$ cat src/rtl/a_channel_if.sv
// Signal bundle between the OBI master / cache controller side and the a_channel
// request front end. The slave modport is the a_channel view.
interface a_channel_if #(
   parameter int ADDR_WIDTH = 32,
   parameter int DATA_WIDTH = 64
);
   localparam int BE_WIDTH = DATA_WIDTH / 8;

   logic                  obi_req_i;
   logic [ADDR_WIDTH-1:0] obi_addr_i;
   logic                  obi_we_i;
   logic [BE_WIDTH-1:0]   obi_be_i;
   logic [DATA_WIDTH-1:0] obi_wdata_i;
   logic                  obi_gnt_o;
   logic                  internal_gnt_o;

   logic                  ctrl_valid_o;
   logic [ADDR_WIDTH-1:0] ctrl_addr_o;
   logic                  ctrl_we_o;
   logic [BE_WIDTH-1:0]   ctrl_be_o;
   logic [DATA_WIDTH-1:0] ctrl_wdata_o;
   logic                  ctrl_ready_i;
   logic                  ctrl_done_i;
   logic [DATA_WIDTH-1:0] ctrl_rdata_i;
   logic                  ctrl_err_i;

   logic                  rvalid_o;
   logic [DATA_WIDTH-1:0] rdata_o;
   logic                  err_o;

   modport slave (
      input  obi_req_i, obi_addr_i, obi_we_i, obi_be_i, obi_wdata_i,
      output obi_gnt_o, internal_gnt_o,
      output ctrl_valid_o, ctrl_addr_o, ctrl_we_o, ctrl_be_o, ctrl_wdata_o,
      input  ctrl_ready_i, ctrl_done_i, ctrl_rdata_i, ctrl_err_i,
      output rvalid_o, rdata_o, err_o
   );

   modport master (
      output obi_req_i, obi_addr_i, obi_we_i, obi_be_i, obi_wdata_i,
      input  obi_gnt_o, internal_gnt_o,
      input  ctrl_valid_o, ctrl_addr_o, ctrl_we_o, ctrl_be_o, ctrl_wdata_o,
      output ctrl_ready_i, ctrl_done_i, ctrl_rdata_i, ctrl_err_i,
      input  rvalid_o, rdata_o, err_o
   );
endinterface

$ cat src/rtl/a_channel.sv
// OBI A-channel front end: grants one request at a time, hands it to the cache
// controller, and emits a one-cycle response with alignment and timeout errors.
//
//   state | meaning
//   IDLE  | granting; capture request on obi_req_i
//   ISSUE | ctrl_valid_o high, waiting for ctrl_ready_i
//   WAIT  | handshake done, waiting for ctrl_done_i
//   RESP  | rvalid_o pulse for one cycle
module a_channel #(
   parameter int ADDR_WIDTH     = 32,
   parameter int DATA_WIDTH     = 64,
   parameter int TIMEOUT_CYCLES = 255
) (
   input logic       clk,
   input logic       rst_n,
   a_channel_if.slave bus
);
   localparam int BE_WIDTH = DATA_WIDTH / 8;
   localparam int CNT_W    = $clog2(TIMEOUT_CYCLES + 1);

   localparam logic [1:0] IDLE  = 2'd0;
   localparam logic [1:0] ISSUE = 2'd1;
   localparam logic [1:0] WAIT  = 2'd2;
   localparam logic [1:0] RESP  = 2'd3;

   localparam logic [CNT_W-1:0]      CNT_LAST   = CNT_W'(TIMEOUT_CYCLES - 1);
   localparam logic [ADDR_WIDTH-1:0] ALIGN_MASK = ADDR_WIDTH'(BE_WIDTH - 1);

   logic [1:0]            state;
   logic [CNT_W-1:0]      cnt;
   logic [ADDR_WIDTH-1:0] addr_q;
   logic                  we_q;
   logic [BE_WIDTH-1:0]   be_q;
   logic [DATA_WIDTH-1:0] wdata_q;
   logic [DATA_WIDTH-1:0] rdata_q;
   logic                  err_q;
   logic                  aligned;

   // Mask form keeps the check legal when BE_WIDTH is 1 (no offset bits).
   assign aligned = (bus.obi_addr_i & ALIGN_MASK) == '0;

   always_ff @(posedge clk) begin
      if (!rst_n) begin
         state   <= IDLE;
         cnt     <= '0;
         addr_q  <= '0;
         we_q    <= 1'b0;
         be_q    <= '0;
         wdata_q <= '0;
         rdata_q <= '0;
         err_q   <= 1'b0;
      end else begin
         case (state)
            IDLE: begin
               if (bus.obi_req_i) begin
                  addr_q  <= bus.obi_addr_i;
                  we_q    <= bus.obi_we_i;
                  be_q    <= bus.obi_be_i;
                  wdata_q <= bus.obi_wdata_i;
                  cnt     <= '0;
                  if (aligned) begin
                     state <= ISSUE;
                  end else begin
                     state   <= RESP;
                     rdata_q <= '0;
                     err_q   <= 1'b1;
                  end
               end
            end
            ISSUE: begin
               cnt <= cnt + 1'b1;
               if (bus.ctrl_ready_i && bus.ctrl_done_i) begin
                  state   <= RESP;
                  rdata_q <= we_q ? '0 : bus.ctrl_rdata_i;
                  err_q   <= bus.ctrl_err_i;
               end else if (cnt == CNT_LAST) begin
                  state   <= RESP;
                  rdata_q <= '0;
                  err_q   <= 1'b1;
               end else if (bus.ctrl_ready_i) begin
                  state <= WAIT;
               end
            end
            WAIT: begin
               cnt <= cnt + 1'b1;
               if (bus.ctrl_done_i) begin
                  state   <= RESP;
                  rdata_q <= we_q ? '0 : bus.ctrl_rdata_i;
                  err_q   <= bus.ctrl_err_i;
               end else if (cnt == CNT_LAST) begin
                  state   <= RESP;
                  rdata_q <= '0;
                  err_q   <= 1'b1;
               end
            end
            RESP:    state <= IDLE;
            default: state <= IDLE;
         endcase
      end
   end

   assign bus.obi_gnt_o      = (state == IDLE);
   assign bus.internal_gnt_o = (state == IDLE);
   assign bus.ctrl_valid_o   = (state == ISSUE);
   assign bus.ctrl_addr_o    = addr_q;
   assign bus.ctrl_we_o      = we_q;
   assign bus.ctrl_be_o      = be_q;
   assign bus.ctrl_wdata_o   = wdata_q;
   assign bus.rvalid_o       = (state == RESP);
   assign bus.rdata_o        = rdata_q;
   assign bus.err_o          = err_q;
endmodule
$ cat src/flat_wrapper.sv
// flat-port wrapper written by rule: the top's interface ports become plain ports
module a_channel_flat 
#(
   parameter int ADDR_WIDTH     = 32,
   parameter int DATA_WIDTH     = 64,
   parameter int TIMEOUT_CYCLES = 255
)
  (clk, rst_n, bus_obi_req_i, bus_obi_addr_i, bus_obi_we_i, bus_obi_be_i, bus_obi_wdata_i, bus_obi_gnt_o, bus_internal_gnt_o, bus_ctrl_valid_o, bus_ctrl_addr_o, bus_ctrl_we_o, bus_ctrl_be_o, bus_ctrl_wdata_o, bus_ctrl_ready_i, bus_ctrl_done_i, bus_ctrl_rdata_i, bus_ctrl_err_i, bus_rvalid_o, bus_rdata_o, bus_err_o);
  a_channel_if #(.ADDR_WIDTH(ADDR_WIDTH), .DATA_WIDTH(DATA_WIDTH)) bus_i ();
  input logic clk;
  input logic rst_n;
  input wire logic [$bits(bus_i.obi_req_i)-1:0] bus_obi_req_i;
  input wire logic [$bits(bus_i.obi_addr_i)-1:0] bus_obi_addr_i;
  input wire logic [$bits(bus_i.obi_we_i)-1:0] bus_obi_we_i;
  input wire logic [$bits(bus_i.obi_be_i)-1:0] bus_obi_be_i;
  input wire logic [$bits(bus_i.obi_wdata_i)-1:0] bus_obi_wdata_i;
  output wire logic [$bits(bus_i.obi_gnt_o)-1:0] bus_obi_gnt_o;
  output wire logic [$bits(bus_i.internal_gnt_o)-1:0] bus_internal_gnt_o;
  output wire logic [$bits(bus_i.ctrl_valid_o)-1:0] bus_ctrl_valid_o;
  output wire logic [$bits(bus_i.ctrl_addr_o)-1:0] bus_ctrl_addr_o;
  output wire logic [$bits(bus_i.ctrl_we_o)-1:0] bus_ctrl_we_o;
  output wire logic [$bits(bus_i.ctrl_be_o)-1:0] bus_ctrl_be_o;
  output wire logic [$bits(bus_i.ctrl_wdata_o)-1:0] bus_ctrl_wdata_o;
  input wire logic [$bits(bus_i.ctrl_ready_i)-1:0] bus_ctrl_ready_i;
  input wire logic [$bits(bus_i.ctrl_done_i)-1:0] bus_ctrl_done_i;
  input wire logic [$bits(bus_i.ctrl_rdata_i)-1:0] bus_ctrl_rdata_i;
  input wire logic [$bits(bus_i.ctrl_err_i)-1:0] bus_ctrl_err_i;
  output wire logic [$bits(bus_i.rvalid_o)-1:0] bus_rvalid_o;
  output wire logic [$bits(bus_i.rdata_o)-1:0] bus_rdata_o;
  output wire logic [$bits(bus_i.err_o)-1:0] bus_err_o;
  assign bus_i.obi_req_i = bus_obi_req_i;
  assign bus_i.obi_addr_i = bus_obi_addr_i;
  assign bus_i.obi_we_i = bus_obi_we_i;
  assign bus_i.obi_be_i = bus_obi_be_i;
  assign bus_i.obi_wdata_i = bus_obi_wdata_i;
  assign bus_obi_gnt_o = bus_i.obi_gnt_o;
  assign bus_internal_gnt_o = bus_i.internal_gnt_o;
  assign bus_ctrl_valid_o = bus_i.ctrl_valid_o;
  assign bus_ctrl_addr_o = bus_i.ctrl_addr_o;
  assign bus_ctrl_we_o = bus_i.ctrl_we_o;
  assign bus_ctrl_be_o = bus_i.ctrl_be_o;
  assign bus_ctrl_wdata_o = bus_i.ctrl_wdata_o;
  assign bus_i.ctrl_ready_i = bus_ctrl_ready_i;
  assign bus_i.ctrl_done_i = bus_ctrl_done_i;
  assign bus_i.ctrl_rdata_i = bus_ctrl_rdata_i;
  assign bus_i.ctrl_err_i = bus_ctrl_err_i;
  assign bus_rvalid_o = bus_i.rvalid_o;
  assign bus_rdata_o = bus_i.rdata_o;
  assign bus_err_o = bus_i.err_o;
  a_channel #(.ADDR_WIDTH(ADDR_WIDTH), .DATA_WIDTH(DATA_WIDTH), .TIMEOUT_CYCLES(TIMEOUT_CYCLES)) u_core (.clk(clk), .rst_n(rst_n), .bus(bus_i));
endmodule
$ cat config.mk
export PLATFORM = ihp-sg13g2
export DESIGN_NAME = a_channel_flat
export DESIGN_NICKNAME = d
export VERILOG_FILES = /design/src/rtl/a_channel_if.sv /design/src/rtl/a_channel.sv /design/src/flat_wrapper.sv
export SDC_FILE = /design/constraint.sdc
export NUM_CORES = 1
export LEC_CHECK = 0
export ABC_AREA = 0
export BUFFER_PORTS_ARGS = -buffer_cell sg13g2_buf_2
export CORE_MARGIN = 17
export CORE_UTILIZATION = 55
export DETAILED_ROUTE_END_ITERATION = 8
export PLACE_DENSITY = 0.89
export SYNTH_ARGS = -nofsm -noshare
export SYNTH_HDL_FRONTEND = slang
export SYNTH_SLANG_ARGS = --single-unit
export TNS_END_PERCENT = 20
$ cat constraint.sdc
create_clock -name clk -period 1.77 [get_ports clk]
set_input_delay 0.354 -clock clk [delete_from_list [all_inputs] [get_ports clk]]
set_output_delay 0.354 -clock clk [all_outputs]
set_load 0.01 [all_outputs]
Word level (Yosys, flattened, before mapping). Cells that the tools add are included.

Input bits: 175. Flip-flop bits (word level): 180.

$add $sub $neg: 1. Eq/ne operators: 8. Muxes and demuxes: 23. Reductions and logical operators: 10.

Operators with widths (number): 64-bit two-way mux (6); 64-bit case mux with 3 select lines (1); 32-bit zero test (1); 8-bit case mux with 2 select lines (1); 2-bit two-way mux (7); 8-bit by 1-bit adder with 8-bit output (second input constant) (1); 8-bit equality test (second input constant) (1); 8-bit two-way mux (1); 2-bit case mux with 4 select lines (1); 3-bit AND reduction (2); 1-bit two-way mux (5); 2-bit equality test (second input constant) (2); 2-bit inequality test (second input constant) (2); 4-bit by 1-bit inequality test with 1-bit output (second input constant) (1); 2-bit AND reduction (2); 3-bit by 2-bit inequality test with 1-bit output (second input constant) (1); 1-bit case mux with 3 select lines (1); 3-bit nonzero test (1); 2-bit by 1-bit equality test with 1-bit output (second input constant) (1); 2-bit zero test (1); 2-bit nonzero test (1); 2-bit OR reduction (1); 1-bit logical AND (1).

Logic depth before layout (Yosys ltp). Gate-level depths: netlist (run 1).

Depth after elaboration: 4. Mapped depth: 9. Mapped depth without buffers: 4.

Worst setup path after synthesis (run 1). Ideal clock, no wire load.

Path kind: in2reg. Start point: in bus_obi_req_i. End point: reg u_core.rdata_q[0], in the netlist u_core.bus.rdata_o[0]. Arrival: 1.054 ns. Stages on the path: 8. Path slack: 0.600 ns. Library setup time: 0.116 ns. Path through: buf_2 > nor3_2 > a221oi_1 > o21ai_1 > buf_4 > buf_16 > buf_16 > a21o_1.

Longest elaborated chain between the ends: 2.

RTL lines: start: declaration (RTL line flat_wrapper.sv:12) `input wire logic [$bits(bus_i.obi_req_i)-1:0] bus_obi_req_i;`; 2-bit inequality test (no line); 3-bit AND reduction (no line); end signal: assignment (RTL line a_channel.sv:74) `rdata_q <= we_q ? '0 : bus.ctrl_rdata_i;`; end signal: assignment (RTL line a_channel.sv:88) `rdata_q <= we_q ? '0 : bus.ctrl_rdata_i;`; end: declaration (RTL line a_channel.sv:35) `logic [DATA_WIDTH-1:0] rdata_q;`.

No other way between the ends. A chain may end at the register's enable or synchronous reset.

Worst setup path in the final report (run 1).
Start point: reg u_core.state[0]. End point: out bus_obi_gnt_o.

Longest elaborated chain between the ends: 1.

RTL lines: start: declaration (RTL line a_channel.sv:29) `logic [1:0] state;`; start signal: assignment (RTL line a_channel.sv:44) `state <= IDLE;`; start signal: assignment (RTL line a_channel.sv:62) `state <= ISSUE;`; start signal: assignment (RTL line a_channel.sv:64) `state <= RESP;`; 2-bit zero test (RTL line a_channel.sv:102) `assign bus.obi_gnt_o = (state == IDLE);`; end: declaration (RTL line flat_wrapper.sv:17) `output wire logic [$bits(bus_i.obi_gnt_o)-1:0] bus_obi_gnt_o;`.

No other way between the ends.

==> results of run 1 <==
-- power breakdown --
part	internal (mW)	switching, mW
clock network	2.70	1.30
registers	5.87	0.102
logic	0.547	0.787
total	9.12	2.19
-- how the worst max path moves through the flow --
| stage | endpoint | slack [ps] | cells after the start | from |
|---|---|---|---|---|
| floorplan | u_core.bus.rdata_o[0] | 600 | 8 | bus_obi_req_i |
| global placement | u_core.bus.rdata_o[38] | 80 | 7 | bus_ctrl_done_i |
| detailed placement | u_core.bus.rdata_o[37] | 60 | 7 | bus_ctrl_done_i |
| CTS | bus_obi_gnt_o | 0.7 | 6 | u_core.state[0] |
| global route | bus_obi_gnt_o | 30 | 6 | u_core.state[0] |
| finish | bus_obi_gnt_o | 130 | 6 | u_core.state[0] |
-- flip-flops by register name (all words and copies together) (netlist names) --
signal,cells
u_core.bus.ctrl_be_o,8
u_core.bus.rdata_o,64
u_core.bus.ctrl_addr_o,32
u_core.bus.ctrl_we_o,1
u_core.cnt,8
u_core.state,2
u_core.bus.ctrl_wdata_o,64
u_core.bus.err_o,1
-- routing by layer --
layer | GRT usage | wire, µm | share of wire | vias up
Metal1 | - | - | - | 4252
Metal2 | 0.344 | 21900 | 0.53 | 3878
Metal3 | 0.196 | 17800 | 0.43 | 349
Metal4 | 0.00379 | 1980 | 0.048 | 4
Metal5 | 0 | 26 | 0.00062 | -
-- critical path: stages (launching register included) --
cell and delay (ps):
dfrbpq_1 230, buf_1 160, buf_2 150, nor2_2 60, buf_8 100, buf_2 110
buf_2 100
-- kinds of logic (layout without fill, tap and decap cells) --
| family | Yosys count | after routing | share of synthesized area |
|---|---|---|---|
| AOI/OAI and AO/OA | 190 | 190 | 0.128 |
| xor gates and xnor gates | 5 | 5 | 0.00467 |
| buffers and inverters | 160 | 610 | 0.0900 |
| DFF | 180 | 180 | 0.567 |
| other | 1 | 180 | 0.000467 |
| and+or+nand+nor | 379 | 379 | 0.210 |
-- area by class of cell --
type	count	area, µm²
sequential	180	8820
fill	1025	5590
multi-input combinational	574	5330
timing repair buffer	477	4220
clock buffer	49	1500
tie	180	1310
inverter	72	392
clock inverter	12	65.3
-- per-stage QoR --
| step | power, mW | cell area, µm² |
|---|---|---|
| 3_5_place_dp | 7.28 | 20000 |
| 3_3_place_gp | 7.23 | 20000 |
| 6_report | 11.3 | 21600 |
| 2_1_floorplan | 6.81 | 16900 |
| 4_1_cts | 11.3 | 21600 |
| 5_1_grt | 11.6 | 21600 |
-- what timing repair did --
item                                    4_1_cts  5_1_grt
resized for setup                             2        4
setup buffers                                 0        1
hold endpoints to repair                      0        0
hold buffers                                  0        0
endpoints found under the setup margin        2       32
pin swaps                                     0        1
-- cells in the final DEF (no fill, tap or decap), types with 16 or more instances in the layout --
| cell type | instances |
|---|---|
| a21o_1 | 65 |
| a21oi_1 | 115 |
| and2_1 | 67 |
| buf_1 | 115 |
| buf_16 | 16 |
| buf_2 | 355 |
| buf_8 | 40 |
| dfrbpq_1 | 180 |
| inv_1 | 84 |
| nand2_1 | 111 |
| nand3_1 | 107 |
| nor3_1 | 67 |
| tiehi | 180 |
==> results by stage, run 1 <==
Die:
- In this run the horizontal extent of the chip is 202 µm.
- The floorplan step defined a die boundary enclosing 0.0409 mm².
- The core footprint is 0.0272 mm².
- Measured along the y axis, the die boundary spans 202 µm.
- Pin placement for this block handled 349 I/O pins.
- The initial cell density of the core is 0.571.
- The number of placement rows is 43.
- Across the placement rows, the number of tap cells is 0.

Synth:
- The share of synthesized area in the top cell type comes to 0.567.
- The gate count after technology mapping is between 900 and 1000.
- The average instance area after synthesis is 17.0 µm².
- In the synthesized netlist, the cells that appear most often are 180 x dfrbpq_1, 115 x a21oi_1, 111 x nand2_1.
- The library cell with the highest instance count after synthesis is dfrbpq_1.
- The most used flip-flop cell after synthesis is dfrbpq_1.
- The sequential-to-total area share from yosys stat is 0.567.
- The top cell type by total area after synthesis is dfrbpq_1.
- The post-synthesis cell area is around 0.016 mm².
- The Yosys warning count is 1.
- Sorting the synthesized cells by area gives the leading types as dfrbpq_1 57%, a21oi_1 6.7%, nand3_1 6.2%.
- The number of distinct library cells after synthesis is 27.
- The number of storage elements in the synthesis netlist is 180.

Hold path:
- The worst hold path belongs to the class input port to flip-flop.
- The critical hold path startpoint is bus_obi_wdata_i[37].
- The cell depth of the worst hold path is 3.
- The endpoint of the worst hold-timing path is u_core.bus.ctrl_wdata_o[37].

Final layout:
- The number of nets in the finished design is 1709.
- In the final layout, the share of cells above drive strength 1 is 0.268.
- The count of cells in the finished layout, fillers not included, comes to 1544.
- The antenna diode count is 0.
- The utilization of the core after routing is 0.795.
- The area growth from synthesis to layout is 39.1%.

Drt:
- The first-pass detailed-route iteration total is 5.
- The total wire length after detailed routing is 41700 µm.
- The count of nets left with antenna violations once routing finished came out at 0.
- Summing over every cut layer, the via total after detailed routing is 8483.
- The detail-routed net length per standard cell is between 20 and 30 µm.
- The number of design rule violations left after detail routing is 0.
- The post-detailed-route via-to-cell ratio is 5.49.
- In this run, the number of DRC markers left after iteration 0 of detailed routing was 654.

Run status:
- The final reports fail on max-fanout violations.
- The run finished, with violations left.

Timing:
- The final clock period utilization by the worst path is 0.926.
- The number of max-fanout violations in the final report came to 1.
- The final setup TNS is 0 ps.
- The final-report hold violation count is 0.
- The tightest hold margin is 158 ps.
- On the final layout, the worst clock skew is between 5 and 6 ps.
- In the post-route analysis, the smallest setup slack over all paths is around 130 ps.
- The number of max-slew violations in the final report is 0.
- The fmax is 610 MHz.
- The final critical-path required period is 1640 ps.
- The actual transition at the worst max-transition pin is roughly 330 ps.
- Headroom to the max-slew limit came out at 0.867.
- Setup violations remaining at the end of the flow were counted as 0.
- Setup repair after global routing left no endpoint under its margin.

Clock tree:
- The H-tree was split into 5 levels.
- The clock passes through at most 3 buffers.
- Clock tree synthesis selected as its root buffer the cell buf_8.
- TritonCTS built the clock tree.
- Counting every sink on the clock net gives 180.
- The clock latency on the worst-skew pair is ~370 ps.
- After clock tree synthesis, the clock-pin slew on the worst setup and hold paths is 30 ps.
- Clock tree synthesis inserted a total of 49 buffers.

Worst setup path:
- The endpoint kind of the worst setup timing path is a primary output.
- The worst register-to-register path begins at u_core.state[0].
- In this run the register-to-register setup slack is 250 ps.
- Data on the critical path arrives at its endpoint at 1280 ps.
- The required time at the endpoint of the critical path is 1420 ps.
- In this run the worst path has a maximum fanout of 8.
- The worst setup path is launched from a flip-flop.
- The endpoint of the most critical register-to-register path is u_core.bus.ctrl_addr_o[27].
- The number of cells on the worst reg-to-reg path is 8.
- The worst setup path is of the flip-flop to primary output kind.

Pwr:
- The power density relative to cell area is approximately 520 mW/mm².
- The leakage power of the design is 524 nW.
- Across the VDD grid, the largest voltage drop is 11.9 mV.

Global routing:
- The first global-routing pass estimated 61800 µm of wire.
- Entering global routing, the biggest net connects 17 pins.
- The total overflow reported by the global router is 0.
- The total routing resource utilization after global routing is 0.131.
- The via count of the first global-routing pass is 8470.
- The initial antenna violation count is 0.

Flow run:
- The max capacitance violation total is 0.

Placement:
- At the end of routability-driven placement, the weighted congestion stood at 0.612.
- Input and output buffers added on the ports amount to between 300 and 400.
- The pre-CTS setup slack is 58.7 ps.
- The cell count after placement is 1482.
- After legalization and detailed placement, the total HPWL measured 31900 µm.
No activity file was read; power rests on OpenSTA's default activity.
==> run 2, diff against run 1 <==
- GPL_ROUTABILITY_DRIVEN: default -> 0
- RECOVER_POWER: default -> 25
- SKIP_CTS_REPAIR_TIMING: default -> 1
==> run 2 against run 1 <==
The flow still finishes with violations (max-fanout violations). Non-clock buffer count unchanged. Via count down 0.54%. Clock skew is essentially flat. Sequential share of layout area increased by 0.32 points. Clock-buffer cell count unchanged. First-iteration DRC count rose by 2.4%. Maximum frequency barely moved. Global-route usage stayed put. Register-to-register slack hardly changed. Critical path type unchanged.
==> results by stage, run 2 (same netlist as run 1, synthesis figures left out) <==
Run status:
- The run finished, with violations left.
- The final reports fail on max-fanout violations.

Worst setup path:
- The endpoint kind of the worst setup timing path is a primary output.
- The data arrival time of the worst path is roughly 1300 ps.
- The master of the slowest instance on the critical path is dfrbpq_1.
- The most prevalent standard cell on the critical path is buf_2.
- In this run the worst path has a maximum fanout of 8.
- The required time at the endpoint of the critical path is 1420 ps.
- Walking the worst path, the cells encountered are buf_1, buf_2, nor2_2, buf_8, buf_2, buf_2.
- The worst setup path startpoint is u_core.state[0].
- The worst register-to-register path begins at u_core.state[0].
- The category of the worst setup path launch point is a flip-flop.
- The delay of the slowest cell on the worst path is 230 ps.
- The worst setup path is of the flip-flop to primary output kind.

Timing:
- The count of final setup violators is 0.
- The post-layout worst setup margin is about 130 ps.
- The final-report hold violation count is 0.
- The final clock period utilization by the worst path is 0.925.
- In this run the tightest slew margin relative to its limit is 0.870.
- Setup repair after global routing left no endpoint under its margin.
- The number of max-slew violations in the final report came to 0.
- The number of max-fanout violations in the final report is 1.
- Final hold analysis gives a worst-case slack of 158 ps.
- The actual transition at the worst max-transition pin is 325 ps.
- The worst-case clock skew is 5.61 ps.
- Based on the critical path, the design can be clocked at up to 611 MHz.
- Subtracting the final worst setup slack from the clock period gives 1640 ps.
- The final setup TNS is 0 ps.

Clock tree:
- The number of buffers on the longest clock path is 3.
- Clock tree synthesis inserted a total of 49 buffers.
- The CTS root buffer is buf_8.
- The number of H-tree levels is 5.
- After clock tree synthesis, the clock-pin slew on the worst setup and hold paths is about 30 ps.
- Clock latency on the worst-skew pair, taken at its later pin, is 370 ps.
- The sink count of the clock tree is between 150 and 200.
- TritonCTS built the clock tree.

Global routing:
- The global-route wire length before repair is 61800 µm.
- The total overflow left after global routing is 0.
- The via count of the first global-routing pass was 8471.
- For this run, the total global-route usage over all layers was measured as 0.131.
- The routing usage on Metal3 is 0.196.
- The global routing's busiest layer is Metal2.
- The global-route track usage on Metal4 is 0.00379.
- For this run, global-route usage on Metal2 was measured as 0.344.
- The initial antenna violation count is 0.
- The largest net degree at the start of global routing is 17.

Die:
- The floorplan has 43 rows.
- The core footprint is about 0.027 mm².
- The initial cell density of the core is 0.571.
- The full die area is about 0.04 mm².
- During I/O placement, the number of pins put on the boundary was ~350.
- The x dimension of the die is 202 µm.
- The die is between 200 and 250 µm tall.
- The design received a total of 0 well taps at floorplan.

Hold path:
- The worst hold path class is input port to flip-flop.
- The critical hold path startpoint is bus_obi_wdata_i[37].

Pwr:
- The leakage power of the design is 518 nW.
- The cell-internal power is slightly above 9 mW.
- The switching power share of the total is 0.194.
- The power density relative to cell area is 526 mW/mm².
- The peak supply drop is 6.49 mV.
- The part of the total power dissipated in sequential elements is 0.529.
- The net load switching power is ~2.2 mW.
- The sum of internal, switching and leakage power is 11.3 mW.
- The relative contribution of combinational cells to total power is 0.116.
- Of the total power, the clock network draws 0.355.

Final layout:
- Once layout is done, the placed cells without fillers occupy 0.0215 mm².
- The share of layout cells above drive strength 1 is 0.212.
- The antenna diode count is 0.
- The most common cell after layout, fill and taps aside is buf_2.
- For this run, the post-layout net count is 1709.
- The top cell types in the final layout, fill and taps aside, are 269 x buf_2, 201 x buf_1, 180 x dfrbpq_1, 180 x tiehi, 115 x a21oi_1.
- Summing all multi-input logic gate instances after layout gives between 0.005 and 0.006 mm².
- Once layout is complete, the utilization of the core stands at 0.788.
- The count of fill cells added during filler insertion is between 1000 and 1500.
- The non-filler instance count after layout is approximately 1500.
- Registers take 0.00882 mm².
- The synthesis-to-layout area growth is 38.1%.

Drt:
- Dividing the detail-routed wire length by the instance count gives 26.9 µm.
- The first-pass detailed-route iteration total is 5.
- In this run, the number of DRC markers left after iteration 0 of detailed routing was 670.
- The post-detailed-route via-to-cell ratio is 5.46.
- The number of design rule violations left after detail routing is 0.
- The post-detailed-route count of antenna-violating nets is 0.
- After detailed routing, the total wire length is 41600 µm.
- The vias after detailed routing is between 8000 and 9000.

Placement:
- The count of buffers inserted at the top-level ports is ~350.
- The cell count after placement is ~1500.
- The cell area after placement is approximately 0.020 mm².
- The wire-length estimate of the detail-placed layout is 31900 µm.
- At the placement stage, the worst setup path has a slack of 58.7 ps.

Flow run:
- Across the run, the number of max-cap violations was 0.
[run 2: cell types whose count changed in the layout (fill, tap and decap cells not counted)]
cell	previous run	this run
buf_2	355	269
nor4_2	1	0
buf_1	115	201
nor4_1	5	6
[run 2: critical path, delay by kind of cell (launching register included)]
| family | cells | cell delay, ps |
|---|---|---|
| DFF | 1 | 230 |
| buffers and inverters | 5 | 620 |
| and+or+nand+nor | 1 | 60 |
[run 2: final timing paths]
path	end	slack, ps	cells past startpoint
worst max-delay path	bus_internal_gnt_o	130	6
worst min-delay path	u_core.bus.ctrl_wdata_o[37]	160	3
worst max register to register	u_core.bus.ctrl_addr_o[27]	260	8
worst min register to register	u_core.bus.err_o	290	2
[run 2: layout make-up]
cell class                 count  area share
multi-input combinational    574       0.248
timing repair buffer         477       0.189
clock inverter                12     0.00304
tie                          180      0.0608
clock buffer                  49      0.0701
sequential                   180       0.411
inverter                      72      0.0183
[run 2: per-layer routing]
layer / part of all wire / wire length (µm) / vias up
Metal2: 0.53 / 21900 / 3858
Metal5: 0.00019 / 8 / -
Metal4: 0.044 / 1850 / 4
Metal3: 0.43 / 17800 / 317
Metal1: - / - / 4258
[run 2: power by group through the flow]
stage	registers, mW	clock network, mW	logic, mW
floorplan	6.04	0	0.772
global placement	6.00	0	1.23
detailed placement	6.01	0	1.26
CTS	5.97	4.02	1.30
global route	5.98	4.21	1.43
finish	5.97	4.01	1.31
==> run 3, diff against run 2 <==
- CORE_UTILIZATION: 55 -> 46
- PLACE_DENSITY: 0.89 -> 0.8
- clock period: 1.77 -> 1.3 ns (I/O delays scaled with it)
==> run 3 against run 2 <==
The flow still finishes with violations (max-fanout violations). Clock power up 37%. Via count down 4.1%. Combinational power up 56%. Clock skew up 11 ps. Largest cell class unchanged. Largest power group unchanged.
==> results by stage, run 3 (same netlist as run 1, synthesis figures left out) <==
Final layout:
- In the layout the commonest cells are 318 x buf_2, 180 x tiehi, 178 x dfrbpq_1, 150 x buf_1, 115 x a21oi_1.
- Excluding fillers, the count of instances in the completed layout stands at between 1500 and 2000.
- The count of fill cells added during filler insertion is 1665.
- The final layout contains 1734 nets.
- Leaving out fill and tap cells, the most frequent cell in the layout is buf_2.
- Of the cells placed in the final design, the portion with a size suffix greater than 1 is 0.266.
- The antenna diode count is 0.
- Compared with the post-synthesis result, the final layout area differs by 43.0%.
- The utilization of the core after routing is 0.669.

Drt:
- The violation count after the first detailed-routing iteration is 318.
- The post-detailed-route count of antenna-violating nets is 0.
- Wires add up to 39200 µm.
- The post-detailed-route via-to-cell ratio is approximately 5.2.
- After detailed routing, the number of remaining DRC violations is 0.
- The first-pass detailed-route iteration total is 4.
- Detailed routing inserted a total of 8090 vias.
- Dividing the detail-routed wire length by the instance count gives 25.0 µm.

Pwr:
- For this design the static power due to leakage is 842 nW.
- Across the VDD grid, the largest voltage drop is between 15 and 20 mV.
- In this run the power density over the cells is 705 mW/mm².
- The sum of internal, switching and leakage power is 15.7 mW.

Clock tree:
- At the later pin of the worst-skew pair, clock insertion delay measures 370 ps.
- The CTS root buffer is buf_8.
- The H-tree was split into 5 levels.
- The CTS tree is done.
- Clock tree synthesis inserted a total of 49 buffers.
- The CTS clock-pin slew for the worst setup and hold paths is approximately 30 ps.
- The sink count of the clock tree is 180.
- In this run the deepest clock path goes through 3 buffers.

Timing:
- Setup repair after global routing could not meet its margin everywhere.
- The number of max-fanout violations in the final report is 1.
- The tightest hold margin is around 60 ps.
- The fmax is 772 MHz.
- Between clock sinks in the finished design, the worst skew comes to between 15 and 20 ps.
- The number of max-slew violations in the final report is 0.
- The final-report hold violation count is 0.
- The smallest clock period supported by the final layout is computed as 1300 ps.
- In the finished design, the share of the clock period the worst path needs comes to 0.997.
- Setup total negative slack on the finished layout was measured at 0 ps.
- Setup violations remaining at the end of the flow were counted as 0.
- For the pin with the worst max-slew slack, the measured transition is 224 ps.
- The relative max-transition margin is 0.911.

Die:
- The die is 218 µm wide.
- The initial utilization of the core area, before any placement, comes to 0.467.
- In this run the core area contains 48 standard-cell rows.
- The die height is 218 µm.
- Across the placement rows, the number of tap cells is 0.
- The full die area is 0.0475 mm².
- For this design the top-level I/O count stands at about 350.
- The region available for standard cell placement spans 0.0333 mm².

Worst setup path:
- The data arrival time of the worst path is 1040 ps.
- The category of the worst setup path launch point is a flip-flop.
- The endpoint kind of the worst setup timing path is a primary output.
- The required time at the endpoint of the critical path is 1040 ps.
- In this run the worst path has a maximum fanout of 6.
- The worst setup path is of the flip-flop to primary output kind.

Global routing:
- In the global route stage, Metal4 resource usage came out at 0.00176.
- In the global route stage, Metal3 resource usage came out at 0.173.
- The global-route wire length before repair is 59500 µm.
- For this run, global-route usage on Metal2 was measured as 0.265.
- Entering global routing, the biggest net connects 17 pins.
- The via count of the first global-routing pass is 8566.
- The global routing's busiest layer is Metal2.
- Global routing finished with a remaining overflow of 0.
- The total routing resource utilization after global routing is 0.107.
- The initial antenna violation count is 0.

Placement:
- In this run the tool buffered the top-level ports with 348 buffer cells.
- After detailed placement, the design holds a cell count of 1499.
- The post-detailed-placement half-perimeter wirelength is around 31000 µm.

Run status:
- The final reports fail on max-fanout violations.
- The flow ran to the end, but the final reports show violations.

Hold path:
- The worst hold path belongs to the class input port to flip-flop.

Flow run:
- Max-cap violations in this run came to 0.
-- run 3: cell count changes in the layout (fill, tap and decap cells not counted), moves of 4 or more --
cell    change
buf_4      +12
buf_16      +4
buf_8      +11
nor3_1      -8
buf_1      -51
nor3_2      +8
buf_2      +49
-- run 3: layer usage --
layer	share of wire	wire, µm
Metal2	0.52	20400
Metal3	0.45	17700
Metal4	0.027	1070
Metal5	0.000026	1
-- run 3: report_power, final --
group / total, mW / internal [mW] / switching, mW
Combinational: 2.05 / 0.977 / 1.08
Sequential: 8.13 / 7.99 / 0.138
Clock: 5.50 / 3.68 / 1.82
-- run 3: area by class of cell --
cell class	count	area (µm²)	area share
Timing Repair Buffer	502	4750	0.214
Sequential cell	180	8820	0.397
Clock inverter	12	65.3	0.00294
Multi-Input combinational cell	574	5400	0.243
Clock buffer	49	1500	0.0676
Inverter	72	392	0.0176
Tie cell	180	1310	0.0587
-- run 3: worst paths after layout --
| path | from | endpoint | slack [ps] | depth (start not counted) |
|---|---|---|---|---|
| hold / removal | bus_obi_be_i[3] | u_core.bus.ctrl_be_o[3] | 60 | 3 |
| setup / recovery | u_core.state[0] | bus_obi_gnt_o | 4 | 6 |
| setup reg to reg | u_core.state[0] | u_core.bus.rdata_o[63] | 30 | 9 |
| hold reg to reg | u_core.bus.ctrl_wdata_o[0] | u_core.bus.ctrl_wdata_o[0] | 290 | 2 |
-- run 3: critical path: stages (launching register included) --
cell and delay, ps:
dfrbpq_2 210, buf_8 90, nor2_2 80, buf_8 100, buf_16 70, buf_16 70, buf_8 60
-- run 3: metrics by stage --
step | worst slack (ps) | instance area [µm²]
global route | -76.0 | 22200
CTS | -235 | 22000
floorplan | 218 | 16900
detailed placement | -34.1 | 20400
finish | 4.13 | 22200
global placement | -9.65 | 20400
